[config.mk]
export PLATFORM = asap7
export DESIGN_NAME = alarm_sequencer
export DESIGN_NICKNAME = d
export VERILOG_FILES = /design/src/rtl/alarm_pkg.sv /design/src/rtl/alarm_sequencer_minute_countdown.sv /design/src/rtl/alarm_sequencer.sv
export SDC_FILE = /design/constraint.sdc
export NUM_CORES = 1
export LEC_CHECK = 0
export ABC_AREA = 0
export ABC_CLOCK_PERIOD_IN_PS = 410
export BUFFER_PORTS_ARGS = -buffer_cell BUFx2_ASAP7_75t_R
export CAP_MARGIN = 20
export CORE_MARGIN = 1
export CORE_UTILIZATION = 39
export CORNER = TC
export CTS_BUF_LIST = BUFx8_ASAP7_75t_R
export CTS_CLUSTER_DIAMETER = 50
export CTS_CLUSTER_SIZE = 10
export DETAILED_ROUTE_END_ITERATION = 6
export PLACE_DENSITY = 0.66
export SLEW_MARGIN = 20
export SYNTH_ARGS = -nofsm -noshare
export SYNTH_HDL_FRONTEND = slang
export SYNTH_SLANG_ARGS = --single-unit
[constraint.sdc]
# times in ps, capacitances in fF
create_clock -name clk256 -period 410 [get_ports clk256]
set_clock_uncertainty 15 [all_clocks]
set_input_delay 61.5 -clock clk256 [delete_from_list [all_inputs] [get_ports clk256]]
set_output_delay 61.5 -clock clk256 [all_outputs]
set_load 0.5 [all_outputs]
[src/rtl/alarm_pkg.sv]
// Shared definitions for the alarm sequencer slice.
//   TIME_W        : width of a BCD HH:MM time word {h1,h0,m1,m0}
//   alarm_state_t : alarm lifecycle state, 2-bit encoding
package alarm_pkg;

  localparam int unsigned TIME_W = 16;

  typedef enum logic [1:0] {
    ST_IDLE      = 2'd0,
    ST_RINGING   = 2'd1,
    ST_SNOOZING  = 2'd2,
    ST_DISMISSED = 2'd3
  } alarm_state_t;

endpackage

[src/rtl/alarm_sequencer_minute_countdown.sv]
// minute_countdown: 4-bit loadable down-counter stepped by the one-minute
// strobe. It holds at zero and never wraps.
// Ports:
//   clk256   : 256 Hz clock
//   reset_n  : asynchronous active-low reset
//   clear    : synchronous clear to 0 (highest priority)
//   load     : synchronous load of load_val
//   load_val : value loaded when load is high
//   dec      : decrement by one (ignored at zero)
//   count    : current count
//   zero     : high when count is 0
module minute_countdown (
  input  logic       clk256,
  input  logic       reset_n,
  input  logic       clear,
  input  logic       load,
  input  logic [3:0] load_val,
  input  logic       dec,
  output logic [3:0] count,
  output logic       zero
);

  always_ff @(posedge clk256 or negedge reset_n) begin
    if (!reset_n) begin
      count <= '0;
    end else if (clear) begin
      count <= '0;
    end else if (load) begin
      count <= load_val;
    end else if (dec && (count != '0)) begin
      count <= count - 4'd1;
    end
  end

  assign zero = (count == '0);

endmodule

[src/rtl/alarm_sequencer.sv]
// alarm_sequencer: compares the current time with the stored alarm time and
// runs the alarm lifecycle (idle, ringing, snoozing, dismissed), including
// ring timeout and the per-event snooze budget.
// Optional build macro: ALARM_BEEP_EN -- when defined, sound_alarm pulses
// 1 s on / 1 s off while ringing (starting on); otherwise it is steady.
// Ports:
//   clk256        : 256 Hz clock, all state on rising edge
//   reset_n       : asynchronous active-low reset
//   one_second    : 1 Hz single-cycle strobe (beep phase only)
//   one_minute    : once-per-minute single-cycle strobe
//   alarm_enable  : level, alarm armed when high
//   snooze        : single-cycle snooze button pulse
//   stop_alarm    : single-cycle stop button pulse
//   current_time  : BCD HH:MM
//   alarm_time    : BCD HH:MM
//   sound_alarm   : buzzer/LED drive
//   ringing       : high while ringing
//   snoozing      : high while snoozing
//   snooze_left   : minutes left in the current snooze, else 0
//   snoozes_used  : snoozes taken in the current alarm event
module alarm_sequencer #(
  parameter int unsigned SNOOZE_MIN       = 9,
  parameter int unsigned RING_TIMEOUT_MIN = 10,
  parameter int unsigned MAX_SNOOZES      = 3
) (
  input  logic        clk256,
  input  logic        reset_n,
  input  logic        one_second,
  input  logic        one_minute,
  input  logic        alarm_enable,
  input  logic        snooze,
  input  logic        stop_alarm,
  input  logic [15:0] current_time,
  input  logic [15:0] alarm_time,
  output logic        sound_alarm,
  output logic        ringing,
  output logic        snoozing,
  output logic [3:0]  snooze_left,
  output logic [1:0]  snoozes_used
);

  import alarm_pkg::*;

  localparam logic [3:0] SNOOZE_LEN  = 4'(SNOOZE_MIN);
  localparam logic [3:0] RING_LIMIT  = 4'(RING_TIMEOUT_MIN);
  localparam logic [1:0] SNOOZE_CAP  = 2'(MAX_SNOOZES);

  alarm_state_t state, state_nx;
  logic [3:0]   ring_cnt, ring_cnt_nx;
  logic [1:0]   used, used_nx;
  logic         cd_clear, cd_load, cd_dec, cd_zero;
  logic [3:0]   cd_count;
  logic [TIME_W-1:0] cur_w, alm_w;
  logic         match;

  assign cur_w = current_time;
  assign alm_w = alarm_time;
  assign match = (cur_w == alm_w);

  minute_countdown u_snooze_timer (
    .clk256   (clk256),
    .reset_n  (reset_n),
    .clear    (cd_clear),
    .load     (cd_load),
    .load_val (SNOOZE_LEN),
    .dec      (cd_dec),
    .count    (cd_count),
    .zero     (cd_zero)
  );

  always_ff @(posedge clk256 or negedge reset_n) begin
    if (!reset_n) begin
      state    <= ST_IDLE;
      ring_cnt <= '0;
      used     <= '0;
    end else begin
      state    <= state_nx;
      ring_cnt <= ring_cnt_nx;
      used     <= used_nx;
    end
  end

  always_comb begin
    state_nx    = state;
    ring_cnt_nx = ring_cnt;
    used_nx     = used;
    cd_clear    = 1'b0;
    cd_load     = 1'b0;
    cd_dec      = 1'b0;
    if (!alarm_enable) begin
      state_nx    = ST_IDLE;
      ring_cnt_nx = '0;
      used_nx     = '0;
      cd_clear    = 1'b1;
    end else begin
      case (state)
        ST_IDLE: begin
          if (match) begin
            state_nx    = ST_RINGING;
            ring_cnt_nx = '0;
            used_nx     = '0;
          end
        end
        ST_RINGING: begin
          if (stop_alarm) begin
            state_nx = ST_DISMISSED;
          end else if (snooze && (used < SNOOZE_CAP)) begin
            state_nx    = ST_SNOOZING;
            used_nx     = used + 2'd1;
            ring_cnt_nx = '0;
            cd_load     = 1'b1;
          end else if (snooze) begin
            // budget exhausted: the pulse is swallowed, nothing changes
            state_nx = ST_RINGING;
          end else if (one_minute) begin
            ring_cnt_nx = ring_cnt + 4'd1;
            if ((ring_cnt + 4'd1) == RING_LIMIT) begin
              state_nx = ST_DISMISSED;
            end
          end
        end
        ST_SNOOZING: begin
          if (stop_alarm) begin
            state_nx = ST_DISMISSED;
            cd_clear = 1'b1;
          end else if (one_minute && !cd_zero) begin
            cd_dec = 1'b1;
            if (cd_count == 4'd1) begin
              state_nx    = ST_RINGING;
              ring_cnt_nx = '0;
            end
          end
        end
        ST_DISMISSED: begin
          // wait out the alarm minute so the same match cannot re-trigger
          if (!match) begin
            state_nx = ST_IDLE;
          end
        end
        default: state_nx = ST_IDLE;
      endcase
    end
  end

  assign ringing      = (state == ST_RINGING);
  assign snoozing     = (state == ST_SNOOZING);
  assign snooze_left  = snoozing ? cd_count : '0;
  assign snoozes_used = used;

`ifdef ALARM_BEEP_EN
  logic phase;

  always_ff @(posedge clk256 or negedge reset_n) begin
    if (!reset_n) begin
      phase <= 1'b0;
    end else if ((state_nx == ST_RINGING) && (state != ST_RINGING)) begin
      phase <= 1'b1;
    end else if ((state == ST_RINGING) && one_second) begin
      phase <= ~phase;
    end
  end

  assign sound_alarm = ringing && phase;
`else
  logic unused_one_second;
  assign unused_one_second = one_second;
  assign sound_alarm       = ringing;
`endif

endmodule
# Yosys cells after proc, flatten, opt, wreduce, memory -nomap -nowiden
# Index checks and enable logic that the tools add are counted.
# W data, S select, Z words.
dict set report op_classes {
  n_reduce_logical 11
  n_eq_ne 21
  n_addsub 3
  muxes 42
  order_cmp 1
}
# operator n
set ops {}
lappend ops {{$mux W4} 13}
lappend ops {{$mux W2} 15}
lappend ops {{$eq A16 B16 Y1} 1}
lappend ops {{$ne A4 B3 Y1 const B} 4}
lappend ops {{$ne A3 B3 Y1 const B} 4}
lappend ops {{$pmux W4 S3} 1}
lappend ops {{$mux W1} 11}
lappend ops {{$ne A3 B2 Y1 const B} 3}
lappend ops {{$pmux W2 S4} 1}
lappend ops {{$reduce_and A8 Y1} 1}
lappend ops {{$ne A6 B4 Y1 const B} 1}
lappend ops {{$ne A6 B5 Y1 const B} 1}
lappend ops {{$reduce_and A6 Y1} 1}
lappend ops {{$add A4 B1 Y4 const B} 1}
lappend ops {{$eq A2 B2 Y1 const B} 2}
lappend ops {{$eq A4 B1 Y1 const B} 1}
lappend ops {{$eq A4 B4 Y1 const B} 1}
lappend ops {{$logic_not A4 Y1} 1}
lappend ops {{$ne A4 B1 Y1 const B} 1}
lappend ops {{$pmux W2 S2} 1}
lappend ops {{$reduce_and A4 Y1} 1}
lappend ops {{$reduce_bool A4 Y1} 1}
lappend ops {{$sub A4 B1 Y4 const B} 1}
lappend ops {{$logic_and A1 B1 Y1} 3}
lappend ops {{other kinds (7)} 7}
dict set report word_totals {
  regBits 12
}

# Depth between registers and ports, before layout
dict set report logic_depth {
  word_depth 11
  ltp_mapped 7
  mapped_depth_nobuf 6
}

# By module
# A second synthesis with hierarchy kept.
dict set report hier_totals {
  cells_unflattened 142
  area_unflattened_um2 17.788
}
# mod cells_each instances area_per_inst_um2
set by_module_without_submodules {}
lappend by_module_without_submodules {alarm_sequencer 112 1 13.895}
lappend by_module_without_submodules {minute_countdown 30 1 3.893}

# Worst setup path before layout
# OpenSTA, ideal clock, no wires.
dict set report synth_path {
  kind {register to register}
  startpoint {register state[1]}
  endpoint {register ring_cnt[2]}
  path_slack_ps 64.9
  required_ps 367.1
  stages_incl_launch_ff 7
  synth_period_minus_slack_ps 345.1
  arrival_time_ps 302.1
  setup_time_ps 27.9
  path_buffers 0
  path_cell_list {DFFASRHQNx1 NAND2x2 NOR3x1 AO221x2 OR5x1 OR4x1 OAI21x1}
}
dict set report synth_via {
  elab_chain_len 3
  word_cells_on_any_way 14
}
# element line
set synth_rtl {}
lappend synth_rtl {{from (decl)} alarm_sequencer.sv:48} ;# alarm_state_t state, state_nx;
lappend synth_rtl {{from (signal assigned)} alarm_sequencer.sv:77} ;# state <= state_nx;
lappend synth_rtl {{$eq A2 B1 Y1, or another cell as far along} alarm_sequencer.sv:96} ;# case (state)
lappend synth_rtl {{$ne A4 B1 Y1 (no line), or another cell as far along} --}
lappend synth_rtl {{$reduce_and A8 Y1 (no line) or $mux W4 (tied branches)} --}
lappend synth_rtl {{to (signal assigned)} alarm_sequencer.sv:78} ;# ring_cnt <= ring_cnt_nx;
lappend synth_rtl {{to (decl)} alarm_sequencer.sv:49} ;# logic [3:0] ring_cnt, ring_cnt_nx;
# Parallel ways exist; a longest one is shown, timed or not.
# A chain may end at the register's enable or synchronous reset.

# Worst setup path in the final report
# Ends and elaborated chain as after synthesis.

==> results <==
- The run finished with clean final reports.
- Across the run, the number of max-cap violations was 0.
- The average detailed-routed wire length per instance is between 1.5 and 2 um.
- TritonCTS created 3 clock buffers.
- After detailed routing, the number of remaining DRC violations is 0.
- In this run the power density over the cells is between 3000 and 4000 nW/um^2.
- The sum of negative setup slack is 0 ps.
- The number of cell rows is 24.
- Among all stages on the critical path, the largest delay is contributed by DFFASRHQNx1_ASAP7_75t_R.
- The average cell area after synthesis is approximately 0.13 um^2.
- Setup repair after global routing left no endpoint under its margin.
- The instance count after placement with tap cells included is roughly 230.
- Excluding fillers, the count of instances in the completed layout stands at 229.
- After synthesis, the netlist uses 35 different library cells.
- The worst hold path class is in2async.
- IR analysis of the VDD net gives a maximum drop of 0.936 mV.
- The number of filler instances in the final layout is roughly 230.
- The M4 wire length is ~55 um.
- The initial DRC count is 38.
- Once placement finished, the instance area stood at 21.6 um^2.
- The cell count after synthesis came out at about 130.
- The category of the worst setup path capture point is a flip-flop.
- After detailed routing, the total wire length is roughly 360 um.
- In the post-synthesis netlist, the biggest area contributors are DFFASRHQNx1_ASAP7_75t_R, XOR2x2_ASAP7_75t_R, OR4x1_ASAP7_75t_R.
- The M2 wire length is ~140 um.
- Sorting the synthesized cells by how often they occur yields XOR2x2_ASAP7_75t_R, DFFASRHQNx1_ASAP7_75t_R, INVx1_ASAP7_75t_R, OR4x1_ASAP7_75t_R, OA21x2_ASAP7_75t_R.
- Of the available clock period, the critical path in the final layout requires 0.882.
- The area share of the largest cell type after synthesis is 0.269.
- On the worst path, the slowest cell contributes a delay of roughly 90 ps.
- At the later pin of the worst-skew pair, clock insertion delay measures ~43 ps.
- The width of the chip is around 8.6 um.
- TritonCTS built the clock tree.
- The signal on the critical path passes through NAND2x2, NOR3x1, AO221x2, OR5x1, OR4x1, OAI21x1.
- The final global-route overflow total is 0.
- The class of the most critical setup path is reg2reg.
- The minimum setup slack among reg-to-reg paths is around 48 ps.
- Clock tree synthesis selected as its root buffer the cell BUFx8_ASAP7_75t_R.
- The repair_antennas step left the layout with diodes totalling 0.
- The count of hold buffers inserted by post-cts repair is 0.
- Across every metal layer, demand over resource in global routing totals 0.0631.
- The biggest fanout along the worst timing path is 7.
- The final count of hold timing violations is 0.
- The initial utilization of the core area, before any placement, comes to 0.400.
- The total power of the final layout is 81.1 uW.
- At the end of routability-driven placement, the weighted congestion stood at around 0.53.
- Measured along the y axis, the die boundary spans 8.59 um.
- The net count of the finished layout is 222.
- The floorplan step defined a die boundary enclosing around 74 um^2.
- The category of cells accounting for the largest share of critical-path delay is simple AND/OR/NAND/NOR gates.
- The clock passes through at most 2 buffers.
- The post-synthesis sequential area ratio is 0.269.
- The signed area change from the synthesized netlist to the final layout is 30.9%.
- The number of max-slew violations in the final report is 0.
- The time the worst path needs with I/O delays and setup is roughly 360 ps.
- The first TritonRoute pass finished after 3 iterations.
- After clock tree synthesis, the clock-pin slew on the worst setup and hold paths is ~12 ps.
- Of the cells placed in the final design, the portion with a size suffix greater than 1 is 0.486.
- In this run the count of I/O pins placed on the die edge is 48.
- The share of flip-flops with an asynchronous set or reset is 1.00.
- The first global-routing pass estimated ~600 um of wire.
- The floorplan step defined a core boundary enclosing around 42 um^2.
- The worst path arrival time is approximately 370 ps.
- The post-synthesis cell type with the largest combined area is DFFASRHQNx1_ASAP7_75t_R.
- The synthesized netlist occupies a cell area of between 15 and 20 um^2.
- For this run, the leading register cell type out of synthesis is DFFASRHQNx1_ASAP7_75t_R.
- Buffers added to address setup during post-CTS repair amount to 0.
- For the worst setup path, the data required time is between 400 and 500 ps.
- The final route contains ~1400 vias.
- The post-layout instance area is 22.2 um^2.
- The kind of start point of the critical path is a flip-flop.
- The number of buffer and inverter stages on the critical path is 0.
- For this run, the number of Yosys warnings is 1.
- The setup violation total in the final timing report is 0.
- For this run, the top clock speed supported by timing is between 2 and 3 GHz.
- The count of buffers inserted at the top-level ports is 46.
- The slew at the pin closest to its max-slew limit is approximately 93 ps.
- The half-perimeter wire length after detailed placement is between 300 and 400 um.
- The detail route stage leaves a number of antenna-violating nets equal to 0.
- In this run the critical register-to-register path is captured at ring_cnt[2]$_DFFE_PN0P_.
- The average vias per placed instance is between 6 and 7.
- The count of state elements after synthesis is 12.
- The via count of the first global-routing pass is ~1400.
- The startpoint of the most critical register-to-register path is state[1]$_DFFE_PN0P_.
- The post-cts gate resize count is 0.
- The number of clock sinks seen by CTS is 12.
- The highest metal layer used by the detailed router is M5.
- The sum of M3 wire segment lengths after detailed routing is between 150 and 200 um.
- In this run the tightest slew margin relative to its limit is 0.709.
- By instance count, the leading cell after synthesis is XOR2x2_ASAP7_75t_R.
- In this run the static leakage power is around 0.018 uW.
- In this run the number of H-tree levels came out at 1.
- The cell depth of the worst flop-to-flop path is 6.
- Hold timing on the final database bottoms out at a slack of roughly 7.7 ps.
- Entering global routing, the biggest net connects 13 pins.
per-layer routing:
metal / up-vias / GRT usage
M2: 737 / 0.127
M7: - / 0
M3: 90 / 0.118
M6: 0 / 0
M1: 558 / -
M5: 0 / 0.0224
M4: 9 / 0.0417
worst max-delay path by stage:
stage | startpoint | end | slack, ps | depth (start not counted)
floorplan | state[1]$_DFFE_PN0P_ | ring_cnt[2]$_DFFE_PN0P_ | 65 | 6
global placement | state[1]$_DFFE_PN0P_ | ring_cnt[2]$_DFFE_PN0P_ | 47 | 6
detailed placement | state[1]$_DFFE_PN0P_ | ring_cnt[2]$_DFFE_PN0P_ | 45 | 6
CTS | state[1]$_DFFE_PN0P_ | ring_cnt[2]$_DFFE_PN0P_ | 50 | 6
global route | state[1]$_DFFE_PN0P_ | ring_cnt[2]$_DFFE_PN0P_ | 39 | 6
finish | state[1]$_DFFE_PN0P_ | ring_cnt[2]$_DFFE_PN0P_ | 48 | 6
cells in the final DEF, fill, tap and decap left out, types with 2 or more instances in the layout:
cell	n
OA211x2_ASAP7_75t_R	4
INVx1_ASAP7_75t_R	11
NAND2x1_ASAP7_75t_R	4
NOR2x1_ASAP7_75t_R	6
AO221x1_ASAP7_75t_R	4
AND2x2_ASAP7_75t_R	5
OR5x1_ASAP7_75t_R	4
AOI211x1_ASAP7_75t_R	3
OR2x2_ASAP7_75t_R	2
OA21x2_ASAP7_75t_R	7
DFFASRHQNx1_ASAP7_75t_R	12
OAI21x1_ASAP7_75t_R	5
AO21x1_ASAP7_75t_R	5
AND3x1_ASAP7_75t_R	5
OR3x1_ASAP7_75t_R	5
XOR2x2_ASAP7_75t_R	16
BUFx2_ASAP7_75t_R	46
OR4x1_ASAP7_75t_R	8
BUFx8_ASAP7_75t_R	3
TIEHIx1_ASAP7_75t_R	12
power breakdown:
group          switching (uW)  internal, uW  leakage [uW]
sequential               1.53          20.5       0.00169
clock                    11.6          24.8      0.000716
combinational            8.88          13.8        0.0152
total                    22.0          59.0        0.0176
flip-flops by register name, indices dropped and copies added (netlist names):
signal and flops:
ring_cnt 4, u_snooze_timer.count 4, snoozes_used 2, state 2
cells by family (layout without fill, tap and decap cells):
group	after synthesis	count (layout)	share of synthesized area
other	1	12	0.00258
DFF	12	12	0.269
AOI/OAI and AO/OA	34	34	0.244
and+or+nand+nor	44	44	0.256
xor gates and xnor gates	17	17	0.161
buffers and inverters	18	62	0.0680
cell type report:
cell class	instances	area [um^2]	area share
clock buffers	3	0.525	0.0237
well taps	48	1.40	0.0632
tie cells	12	0.525	0.0237
repair buffers	46	3.35	0.151
flip-flops and latches	12	4.55	0.205
inverters	13	0.627	0.0283
multi-input cells	95	11.2	0.505
through the flow:
step | worst slack [ps] | util
final | 48.3 | 0.523
after global routing | 38.6 | 0.523
after CTS | 49.7 | 0.523
after detailed placement | 44.7 | 0.511
after global placement | 47.4 | 0.511
after floorplan | 64.9 | -
(Power assumes the default switching activity.)
